==> src/rtl/point_mult_sequencer.sv <==
// Sequential MSB-first double-and-add scalar-point multiplier controller.
// Shares one external combinational point adder over 2*WIDTH cycles; latency does not depend on n.
`ifndef DATAWIDTH
`define DATAWIDTH 8
`endif

module point_mult_sequencer #(
    parameter int unsigned WIDTH = `DATAWIDTH
) (
    input  logic             clk,
    input  logic             rst,
    input  logic             start,
    input  logic [WIDTH-1:0] n,
    input  logic [WIDTH-1:0] Qx,
    input  logic [WIDTH-1:0] Qy,
    output logic             busy,
    output logic             done,
    output logic [WIDTH-1:0] Rx_out,
    output logic [WIDTH-1:0] Ry_out,
    output logic [WIDTH-1:0] add_Px,
    output logic [WIDTH-1:0] add_Py,
    output logic [WIDTH-1:0] add_Qx,
    output logic [WIDTH-1:0] add_Qy,
    input  logic [WIDTH-1:0] add_Rx,
    input  logic [WIDTH-1:0] add_Ry
);

    localparam int unsigned IdxW = (WIDTH > 1) ? $clog2(WIDTH) : 1;
    localparam logic [IdxW-1:0] IdxTop = IdxW'(WIDTH - 1);

    typedef enum logic [1:0] {StIdle, StDouble, StAdd, StDone} state_e;

    state_e           state_q, state_d;
    logic [WIDTH-1:0] n_q, n_d;
    logic [WIDTH-1:0] qx_q, qx_d, qy_q, qy_d;
    logic [WIDTH-1:0] acc_x_q, acc_x_d, acc_y_q, acc_y_d;
    logic [WIDTH-1:0] t_x_q, t_x_d, t_y_q, t_y_d;
    logic [WIDTH-1:0] rx_q, rx_d, ry_q, ry_d;
    logic [IdxW-1:0]  idx_q, idx_d;
    logic [WIDTH-1:0] sel_x, sel_y;

    always_ff @(posedge clk) begin
        if (rst) begin
            state_q <= StIdle;
            n_q     <= '0;
            qx_q    <= '0;
            qy_q    <= '0;
            acc_x_q <= '0;
            acc_y_q <= '0;
            t_x_q   <= '0;
            t_y_q   <= '0;
            rx_q    <= '0;
            ry_q    <= '0;
            idx_q   <= '0;
        end else begin
            state_q <= state_d;
            n_q     <= n_d;
            qx_q    <= qx_d;
            qy_q    <= qy_d;
            acc_x_q <= acc_x_d;
            acc_y_q <= acc_y_d;
            t_x_q   <= t_x_d;
            t_y_q   <= t_y_d;
            rx_q    <= rx_d;
            ry_q    <= ry_d;
            idx_q   <= idx_d;
        end
    end

    always_comb begin
        state_d = state_q;
        n_d     = n_q;
        qx_d    = qx_q;
        qy_d    = qy_q;
        acc_x_d = acc_x_q;
        acc_y_d = acc_y_q;
        t_x_d   = t_x_q;
        t_y_d   = t_y_q;
        rx_d    = rx_q;
        ry_d    = ry_q;
        idx_d   = idx_q;
        busy    = 1'b0;
        done    = 1'b0;
        add_Px  = '0;
        add_Py  = '0;
        add_Qx  = '0;
        add_Qy  = '0;
        // The add result is always computed; the bit only picks which value is kept.
        sel_x   = n_q[idx_q] ? add_Rx : t_x_q;
        sel_y   = n_q[idx_q] ? add_Ry : t_y_q;

        case (state_q)
            StIdle: begin
                if (start) begin
                    n_d     = n;
                    qx_d    = Qx;
                    qy_d    = Qy;
                    acc_x_d = '0;
                    acc_y_d = '0;
                    idx_d   = IdxTop;
                    state_d = StDouble;
                end
            end
            StDouble: begin
                busy    = 1'b1;
                add_Px  = acc_x_q;
                add_Py  = acc_y_q;
                add_Qx  = acc_x_q;
                add_Qy  = acc_y_q;
                t_x_d   = add_Rx;
                t_y_d   = add_Ry;
                state_d = StAdd;
            end
            StAdd: begin
                busy    = 1'b1;
                add_Px  = t_x_q;
                add_Py  = t_y_q;
                add_Qx  = qx_q;
                add_Qy  = qy_q;
                acc_x_d = sel_x;
                acc_y_d = sel_y;
                if (idx_q == '0) begin
                    rx_d    = sel_x;
                    ry_d    = sel_y;
                    state_d = StDone;
                end else begin
                    idx_d   = idx_q - IdxW'(1);
                    state_d = StDouble;
                end
            end
            StDone: begin
                done    = 1'b1;
                state_d = StIdle;
            end
            default: state_d = StIdle;
        endcase
    end

    assign Rx_out = rx_q;
    assign Ry_out = ry_q;

endmodule

==> config.mk <==
export PLATFORM = asap7
export DESIGN_NAME = point_mult_sequencer
export DESIGN_NICKNAME = d
export VERILOG_FILES = /design/src/rtl/point_mult_sequencer.sv
export SDC_FILE = /design/constraint.sdc
export NUM_CORES = 1
export LEC_CHECK = 0
export BUFFER_PORTS_ARGS = -buffer_cell BUFx2_ASAP7_75t_R
export CORE_UTILIZATION = 32
export CORNER = TC
export DETAILED_ROUTE_END_ITERATION = 12
export PLACE_DENSITY_LB_ADDON = 0.25
export SYNTH_ARGS = -nofsm -noshare
export SYNTH_HDL_FRONTEND = slang
export SYNTH_SLANG_ARGS = --single-unit
==> constraint.sdc <==
# times in ps, capacitances in fF
create_clock -name clk -period 665 [get_ports clk]
set_clock_uncertainty 10 [all_clocks]
set_input_delay 99.75 -clock clk [delete_from_list [all_inputs] [get_ports clk]]
set_output_delay 99.75 -clock clk [all_outputs]
set_load 2 [all_outputs]
* After elaboration in Yosys (flattened, before gate mapping)
Index checks and enable logic that the tools add are counted.
** Word-level totals
- Input bits :: 43
- Word-level logic and storage cells :: 45
- Bits in registers :: 77
- Output and inout port bits :: 50
** Cells by class
- Muxes and demuxes :: 19
- Add/sub/neg operators :: 1
- $lt $le $gt $ge :: 1
- Reductions and logical operators :: 8
- Equality and inequality tests :: 5
** Operators with widths (count)
- $pmux 8 s2 :: 6
- $mux 8 :: 3
- $pmux 2 s4 :: 1
- $mux 3 :: 2
- $pmux 3 s2 :: 1
- $reduce_and 2->1 :: 3
- $eq 2x2->1 const B :: 2
- $lt 3x4->1 const B :: 1
- $mux 2 :: 2
- $ne 2x2->1 const B :: 2
- $bmux 1 s3 :: 1
- $logic_not 3->1 :: 1
- $mux 1 :: 3
- $reduce_and 3->1 :: 1
- $sub 3x1->3 const B :: 1
- $eq 2x1->1 const B :: 1
- $logic_not 2->1 :: 1
- $reduce_bool 2->1 :: 1
- $reduce_or 2->1 :: 1

* Longest topological paths before layout
Gate-level depths: netlist of run 1.
- Depth after elaboration :: 4
- Mapped depth :: 7
- Depth with buffers taken out :: 5

* Least setup slack after synthesis of run 1
No wires, ideal clock.
- Path kind :: register to output
- Start :: register state_q[0]
- End :: output add_Px[0]
- Setup slack :: 348.2 ps
- Required time :: 555.2 ps
- Arrival time :: 207.0 ps
- Cell stages (with the launch flop) :: 5
- Cells stage by stage :: DFFHQNx1 INVx1 NAND2x1 BUFx2 OAI22x1
** Between the ends
- Cells in the longest elaborated chain, start to end :: 2
** Ends and longest elaborated chain
- from (decl) :: line 33 : state_e state_q, state_d;
- from (signal assigned) :: line 44 : state_q <= StIdle;
- from (signal assigned) :: line 56 : state_q <= state_d;
- $eq 2x2->1 / $eq 2x1->1 (equally long branches) :: line 92 : case (state_q)
- $pmux 8 s2 (*) :: line 92
- to (decl) :: line 20 : output logic [WIDTH-1:0] add_Px,
Every way passes the cells marked *; elsewhere a longest branch is shown, timed or not.

* Final worst setup path of run 1
- Start :: register state_q[1]
- End :: output add_Qx[4]
** Between the ends
- Cells in the longest elaborated chain, start to end :: 2
** Ends and longest elaborated chain
- $eq 2x2->1 / $eq 2x1->1 (equally long branches) :: line 92
- $pmux 8 s2 (*) :: line 92
- to (decl) :: line 22 : output logic [WIDTH-1:0] add_Qx,
Marks and branches as above.

==> reports/metrics.cfg, run 1 <==
[clock_tree]
cts_resized = 0
root_buffer = BUFx4
worstSkewPairLatency_ps = 64
cts_setup_buffers = 0
postCtsHoldBufs = 0
clockBufferDepth = 2
clkSinkCount = 77
cts_tree = built
cts-htree-levels = 3
clkTransAtPathRegs_ps = 23
cts_buffers = 9

[die]
dieArea_um2 = 214
start_util_pct = 32.6
rows = 46
die_x_um = 14.6
ios = 93
core-area_um2 = 156
die_y_um = 14.6

[sta]
slew_headroom_pct = 39.7
setup_slack_ps = 115
setup_viol = 0
final_hold_viol_count = 0
period_needed_ps = 550
worst_pin_slew_ps = 193
timing.fmax_mhz = 1820
setup-tns-final_ps = 0
final.period_utilization_pct = 82.8
hold_slack_ps = 41.9
rsz0062_at_grt = no
drv_slew = 0

[synth]
syn-num-nets = 423
ys_seq_area_share_pct = 44.1
synth_top_area_share_pct = 44.1
synth_most_common_cell = DFFHQNx1
synth_ff_type = DFFHQNx1
netlist_top_cells_count = DFFHQNx1, INVx1, OA211x2
yosys-top-cells-area = DFFHQNx1, OA211x2, OAI22x1
postSynth.asyncResetShare_pct = 0
synth_area_um2 = 50.9
ys_types = 22
synth_top_area_cell = DFFHQNx1
synthCells = 380
avgSynthCellArea_um2 = 0.134
yosys_register_bits = 77
ys.warnings.count = 1

[worst_setup_path]
cpPeakStageDelay_ps = 115
path_cells = INVx1 -> NAND2x1 -> BUFx3 -> OAI22x1 -> BUFx2
r2r_setup_slack_ps = 275
crit_type = reg -> out
cp_max_fo = 23
cp-end-kind = primary output
cp-start-kind = flop
r2r_start = state_q[1]
crit_slowest_cell = DFFHQNx1
crit_buf_inv = 3
arrival_ps = 441
path_delay_family = buffers and inverters
worstPathRequired_ps = 555
crit_path_start = state_q[1]

[layout]
areaGrowthSynthToFinish_pct = 17.3
layout.nets = 499
drive_gt1_share_pct = 36.9
n_antenna_cell = 0

[placement]
hpwlAfterDp_um = 911
place_congestion = 0.574
dpl_worst_slack_ps = 187
numPortBuffers = 92

[detailed_routing]
drc_errors = 0
routed_wl_mm = 1.29
ant_nets = 0
dr_total_vias = 3904
vias_per_cell = 7.06
post_drt_wl_per_cell_um = 2.34
first_pass_iters = 4
drtIter0Drc = 103

[flow_run]
drv_cap = 0

[min_path]
hp-start = rst
hp-class = in -> reg

[global_route]
grt_pass1_wl_mm = 1.97
grt_usage_pct = 7.49
grt_max_degree = 51
grt.overflow.total = 0
grt_pass1_vias = 3724

[power]
vdd_ir_drop_max_uv = 1080
cellPowerDensity_nw_per_um2 = 5310
leakagePower_nw = 51.1

[outcome]
status = completed

==> cells in the final DEF, fill, tap and decap left out, types with 4 or more instances in the layout <==
| cell type | n |
|---|---|
| BUFx2 | 93 |
| DFFHQNx1 | 77 |
| INVx1 | 57 |
| OA211x2 | 42 |
| AO21x1 | 35 |
| OAI22x1 | 33 |
| NAND2x1 | 30 |
| AO32x1 | 30 |
| OR3x1 | 17 |
| BUFx4 | 9 |
| AND2x2 | 6 |
| NOR2x1 | 5 |
| OA21x2 | 5 |
| BUFx3 | 4 |
==> cell type report <==
class | instances | area [um^2]
Timing Repair Buffer | 96 | 7.06
Multi-Input combinational cell | 215 | 23.3
Clock inverter | 2 | 0.146
Inverter | 57 | 2.49
Clock buffer | 14 | 1.63
Tap cell | 92 | 2.68
Fill cell | 832 | 96.5
Sequential cell | 77 | 22.5
==> where the power goes <==
part / internal [mW] / switching, mW
registers: 0.149 / 0.00961
clock network: 0.0450 / 0.0477
logic: 0.0310 / 0.0352
total: 0.225 / 0.0925
==> metal layers <==
layer  share of wire (%)  track usage (%)  wire length (um)  vias up
M5                   4.0             3.08                52        0
M7                     0                0                 0        -
M3                    47             14.3               604      230
M6                     0                0                 0        0
M1                     -                -                 -     1523
M4                    10             3.05               130       57
M2                    39             16.2               506     2094
==> registers in the layout, summed over array words and instances (netlist names) <==
signal	cells
Rx_out	8
Ry_out	8
acc_x_q	8
acc_y_q	8
n_q	8
qx_q	8
qy_q	8
t_x_q	8
t_y_q	8
idx_q	3
state_q	2
==> cell families (layout without fill, tap and decap cells) <==
kind of cell    Yosys count  in the layout  share of synthesized area (%)
flops                    77             77                           44.1
buf+inv                  88            169                           10.2
compound gates          152            152                           34.8
simple gates             63             63                           10.9
==> stage by stage <==
step	area (um^2)	utilization (%)	std cells	total power, mW
2_1_floorplan	50.9	-	380	0.220
3_3_place_gp	58.0	37.1	537	0.231
3_5_place_dp	58.0	37.1	537	0.231
4_1_cts	59.8	38.3	553	0.319
5_1_grt	59.8	38.3	553	0.328
6_report	59.8	38.3	553	0.318
==> final timing paths <==
kind,endpoint,cells past startpoint
worst max-delay path,add_Qx[4],5
worst min-delay path,state_q[1],2
worst max register to register,Rx_out[5],4
worst min register to register,Rx_out[0],2
Note: power is estimated with default switching activity, not from simulation.
==> run 2, diff against run 1 <==
--- a/config.mk
+++ b/config.mk
@@ -5,6 +5,7 @@
 export SDC_FILE = /design/constraint.sdc
 export NUM_CORES = 1
 export LEC_CHECK = 0
+export ABC_AREA = 1
 export BUFFER_PORTS_ARGS = -buffer_cell BUFx2_ASAP7_75t_R
 export CORE_UTILIZATION = 32
 export CORNER = TC
==> constraint.sdc (replaced) <==
# times in ps, capacitances in fF
create_clock -name clk -period 530 [get_ports clk]
set_clock_uncertainty 10 [all_clocks]
set_input_delay 79.5 -clock clk [delete_from_list [all_inputs] [get_ports clk]]
set_output_delay 79.5 -clock clk [all_outputs]
set_load 2 [all_outputs]
==> reports/metrics.cfg, run 2 <==
[outcome]
status = completed

[sta]
hold_slack_ps = 26.0  ; -15.9 ps
timing.fmax_mhz = 2360
worst_pin_slew_ps = 235  ; +42.2 ps
rsz0062_at_grt = no
setup_slack_ps = 106  ; -8.65 ps
slew_headroom_pct = 26.5  ; -13 points
setup_viol = 0  ; unchanged
period_needed_ps = 424
drv_slew = 0  ; unchanged
final_hold_viol_count = 0  ; unchanged
final.period_utilization_pct = 80.0
setup-tns-final_ps = 0  ; unchanged

[synth]
avgSynthCellArea_um2 = 0.123  ; -8.2%
synth_most_common_cell = INVx1
netlist_top_cells_count = INVx1, DFFHQNx1, OA21x2
ys.warnings.count = 1  ; unchanged
syn-num-nets = 532  ; +26%
ys_seq_area_share_pct = 37.3  ; -6.8 points
ys_types = 25  ; +14%
synth-adder-area-share_pct = 0  ; unchanged
synth_compound_area_share_pct = 40.7  ; +5.9 points
postSynth.asyncResetShare_pct = 0  ; unchanged
synth_top_area_share_pct = 37.3  ; -6.8 points
synth_area_um2 = 60.2  ; +18%
synth_comb_area_leader = compound AO/OA/AOI/OAI gates
yosys-top-cells-area = DFFHQNx1, AOI21x1, OA21x2
synth_xor_area_share_pct = 0  ; unchanged
synthCells = 489  ; +29%
synth_ff_type = DFFHQNx1
yosys_register_bits = 77  ; unchanged
synth-simple-area-share_pct = 9.48  ; -1.5 points
synth_top_area_cell = DFFHQNx1

[power]
finalPower_uw = 412  ; +30%
cellPowerDensity_nw_per_um2 = 5990  ; +13%
swShare_pct = 31.0  ; +1.9 points
netSwitchingPower_uw = 128  ; +38%
seq_power_share_pct = 47.5  ; -2.5 points
power_frac_clock_pct = 29.1  ; about the same
combinationalPowerShare_pct = 23.4  ; +2.5 points
leakagePower_nw = 60.1  ; +18%
internal-power_uw = 284  ; +26%
vdd_ir_drop_max_uv = 1320  ; +23%

[clock_tree]
clockBufferDepth = 2  ; unchanged
postCtsHoldBufs = 0  ; unchanged
clkTransAtPathRegs_ps = 23  ; about the same
cts-htree-levels = 3  ; unchanged
root_buffer = BUFx4
cts_resized = 0  ; unchanged
clkSinkCount = 77  ; unchanged
cts_buffers = 9  ; unchanged
worstSkewPairLatency_ps = 65  ; about the same
cts_tree = built
cts_setup_buffers = 0  ; unchanged

[detailed_routing]
drtIter0Drc = 43  ; -58%
dr_total_vias = 4433  ; +14%
post_drt_wl_per_cell_um = 2.18  ; -6.6%
drc_errors = 0  ; unchanged
vias_per_cell = 6.65  ; -5.9%
first_pass_iters = 4  ; unchanged
ant_nets = 0  ; unchanged
routed_wl_mm = 1.46  ; +13%

[die]
die_y_um = 15.7  ; +7.5%
rows = 50  ; +8.7%
die_x_um = 15.7  ; +7.5%
dieArea_um2 = 247  ; +16%
ios = 93  ; unchanged
core-area_um2 = 184  ; +18%
start_util_pct = 32.6  ; about the same

[layout]
drive_gt1_share_pct = 35.3  ; -1.6 points
n_antenna_cell = 0  ; unchanged
final_cells = 667  ; +21%
layout.nets = 605  ; +21%
areaGrowthSynthToFinish_pct = 14.4
most-common-layout-cells = INVx1, BUFx2, DFFHQNx1

[global_route]
grt.m4_usage_pct = 2.49  ; -0.57 points
grt_max_degree = 50  ; -2.0%
grt_usage_pct = 7.38  ; -0.10 points
grtUsagem3_pct = 14.0  ; -0.28 points
grt.overflow.total = 0  ; unchanged
grt_pass1_wl_mm = 2.23  ; +14%
grt_use_m2_pct = 16.4  ; +0.20 points
top_usage_layer = M2
grt_pass1_vias = 4225  ; +13%

[worst_setup_path]
cp_max_fo = 49  ; +110%
cp-end-kind = primary output
worstPathRequired_ps = 441  ; -115 ps
crit_type = reg -> out
cp-start-kind = flop
arrival_ps = 334  ; -106 ps

[flow_run]
drv_cap = 0  ; unchanged

[placement]
place_congestion = 0.588  ; +2.4%
dpl_worst_slack_ps = 121  ; -66.3 ps
placedCellCount = 651  ; +21%
hpwlAfterDp_mm = 1.03  ; +13%
numPortBuffers = 92  ; unchanged

[min_path]
hp-class = in -> reg

run 2: kinds of logic (layout without fill, tap and decap cells):
group	Yosys count	in the layout
simple gates	61	61
compound gates	220	220
flops	77	77
buf+inv	131	209
run 2: worst max-delay path: stages, from the launching register on:
cell      delay, ps
DFFHQNx1         72
INVx2            21
NOR2x2           14
BUFx3            56
AO22x1           56
BUFx2            24
run 2: final timing paths:
| path | start | endpoint | slack [ps] | depth (start not counted) |
|---|---|---|---|---|
| setup reg to reg | idx_q[0] | idx_q[0] | 133 | 5 |
| hold reg to reg | Ry_out[0] | Ry_out[0] | 57 | 2 |
| hold / removal | Qx[5] | qx_q[5] | 26 | 2 |
| setup / recovery | state_q[0] | add_Qx[7] | 106 | 5 |
run 2: cell type report:
type                    count  area, um^2
clock buffers              14        1.68
fillers                   930         116
repair buffers             96        7.06
flip-flops and latches     77        22.5
inverters                  97        4.37
multi-input cells         281        30.2
clock inverters             2       0.146
well taps                 100        2.92
run 2: power by group through the flow:
stage          registers [mW]  logic (mW)  clock network (mW)
5_1_grt                 0.197       0.102               0.127
4_1_cts                 0.196      0.0969               0.121
3_5_place_dp            0.203      0.0966                   0
6_report                0.196      0.0964               0.120
3_3_place_gp            0.203      0.0958                   0
2_1_floorplan           0.201      0.0846                   0
run 2: stage by stage:
step	util (%)	area, um^2
4_1_cts	37.3	68.8
3_5_place_dp	36.3	67.0
2_1_floorplan	-	60.2
5_1_grt	37.3	68.8
6_report	37.3	68.8
3_3_place_gp	36.3	67.0
run 2: routing by layer:
metal	wire length, um	vias to the layer above
M1	-	1747
M2	570	2375
M3	687	244
M4	133	67
M5	65	0
M6	0	0
M7	0	-
==> run 3, diff against run 2 <==
==> constraint.sdc (replaced) <==
# times in ps, capacitances in fF
create_clock -name clk -period 410 [get_ports clk]
set_clock_uncertainty 10 [all_clocks]
set_input_delay 61.5 -clock clk [delete_from_list [all_inputs] [get_ports clk]]
set_output_delay 61.5 -clock clk [all_outputs]
set_load 2 [all_outputs]
==> reports/metrics.cfg, run 3 (synthesis results as in run 2) <==
[worst_setup_path]
crit_slowest_cell = DFFHQNx1
r2r_start = idx_q[0]
arrival_ps = 317  ; -17 ps
cp-end-kind = primary output
r2r_setup_slack_ps = 58  ; -75 ps
cpMostUsedCell = INVx1
crit_type = reg -> out
path_cells = INVx1 -> NOR2x1 -> INVx1 -> BUFx3 -> NAND2x1 -> BUFx2
worstPathRequired_ps = 339  ; -102 ps
cpPeakStageDelay_ps = 75  ; +4 ps
cp_max_fo = 17  ; -65%
cp-start-kind = flop
rr_worst_depth = 7  ; +2
reg2reg_to = acc_y_q[1]

[die]
rows = 50  ; unchanged
dieArea_um2 = 247  ; unchanged
ios = 93  ; unchanged
start_util_pct = 32.6  ; unchanged
die_x_um = 15.7  ; unchanged
core-area_um2 = 184  ; unchanged
die_y_um = 15.7  ; unchanged

[global_route]
grt_usage_pct = 7.43  ; +0.050 points
grt_pass1_wl_mm = 2.26  ; +1.3%
grt.overflow.total = 0  ; unchanged
grt_max_degree = 43  ; -14%
grt_pass1_vias = 4417  ; +4.5%

[layout]
final_cells = 673  ; +0.90%
final_common_cell = INVx1
layout.nets = 613  ; +1.3%
post-route-util_pct = 37.6  ; +0.29 points
areaGrowthSynthToFinish_pct = 15.3
drive_gt1_share_pct = 36.0  ; +0.68 points
n_antenna_cell = 0  ; unchanged
stdcell_area_um2 = 69.4  ; +0.78%
nFillCells = 969  ; +4.2%
most-common-layout-cells = INVx1, BUFx2, DFFHQNx1

[power]
combinationalPowerShare_pct = 24.6  ; +1.2 points
swShare_pct = 32.0  ; +0.97 points
seq_power_share_pct = 49.0  ; +1.5 points
power_frac_clock_pct = 26.3  ; -2.8 points
vdd_ir_drop_max_uv = 1820  ; +37%
cellPowerDensity_nw_per_um2 = 7440  ; +24%
internal-power_uw = 351  ; +23%
leakagePower_nw = 61.3  ; +1.9%
netSwitchingPower_uw = 165  ; +29%

[min_path]
hp-class = in -> reg
hp-start = Qy[6]
hold_end = qy_q[6]
min_path_cells = 2  ; unchanged

[detailed_routing]
wl_m4_um = 108  ; -19%
drc_errors = 0  ; unchanged
m2Wirelength_um = 575  ; +0.88%
ant_nets = 0  ; unchanged
dr_total_vias = 4408  ; -0.56%
wl_m3_um = 707  ; +2.9%
post_drt_wl_per_cell_um = 2.16  ; -0.82%
drtIter0Drc = 62  ; +44%
vias_per_cell = 6.55  ; -1.5%
first_pass_iters = 3  ; -1
routed_wl_mm = 1.46  ; about the same

[sta]
final.period_utilization_pct = 94.8
slew_headroom_pct = 33.7  ; +7.2 points
period_needed_ps = 389
worst_pin_slew_ps = 212  ; -23.0 ps
final_hold_viol_count = 0  ; unchanged
rsz0062_at_grt = no
timing.fmax_mhz = 2570
setup_viol = 0  ; unchanged
drv_slew = 0  ; unchanged
hold_slack_ps = 7.51  ; -18.5 ps
setup-tns-final_ps = 0  ; unchanged

[placement]
placedCellCount = 659  ; +1.2%
dpl_cell_area_um2 = 67.9  ; +1.3%
place_congestion = 0.589  ; +0.14%
numPortBuffers = 92  ; unchanged
hpwlAfterDp_mm = 1.07  ; +3.2%

[clock_tree]
cts_resized = 0  ; unchanged
clkSinkCount = 77  ; unchanged
postCtsHoldBufs = 0  ; unchanged
worstSkewPairLatency_ps = 64  ; about the same
cts_setup_buffers = 0  ; unchanged
cts-htree-levels = 3  ; unchanged
clockBufferDepth = 2  ; unchanged
cts_tree = built
root_buffer = BUFx4
cts_buffers = 9  ; unchanged
clkTransAtPathRegs_ps = 25  ; +2 ps

[outcome]
status = completed

[flow_run]
drv_cap = 0  ; unchanged

[run 3: changes by cell type in the layout (fill, tap and decap cells not counted), sizes merged]
cell  delta
BUF      +5
INV      +1
[run 3: worst max-delay path by stage]
stage / cells past startpoint / from / end
after floorplan: 5 / state_q[0] / add_Px[6]
after global placement: 7 / idx_q[0] / Rx_out[0]
after detailed placement: 7 / idx_q[0] / Rx_out[0]
after CTS: 5 / state_q[1] / add_Py[0]
after global routing: 6 / state_q[1] / busy
final: 6 / state_q[1] / busy
[run 3: worst max-delay path, delay by kind of cell, from the launching register on]
kind	cells	cell delay (ps)
DFF	1	75
buffers and inverters	4	102
and+or+nand+nor	2	71
[run 3: power groups by stage]
stage,logic (mW),registers [mW],clock network (mW)
after floorplan,0.109,0.259,0
after global placement,0.127,0.263,0
after detailed placement,0.128,0.263,0
after CTS,0.128,0.253,0.139
after global routing,0.134,0.254,0.145
final,0.127,0.253,0.136
[run 3: metal layers]
layer	share of wire [%]	GRT usage, %
M3	49	15.2
M7	0	0
M6	0	0
M4	7.4	2.66
M5	4.5	2.55
M2	39	15.6
[run 3: through the flow]
step	total power, mW	setup slack (ps)
floorplan	0.369	128
global placement	0.390	68.4
detailed placement	0.390	65.2
CTS	0.520	18.4
global route	0.533	0.365
finish	0.516	21.5
[run 3: cell type report]
class	instances	area, um^2	share of cell area, %
Multi-Input combinational cell	281	30.2	43.5
Inverter	97	4.37	6.31
Clock inverter	3	0.248	0.357
Tap cell	100	2.92	4.20
Clock buffer	11	1.24	1.79
Timing Repair Buffer	104	7.93	11.4
Sequential cell	77	22.5	32.4
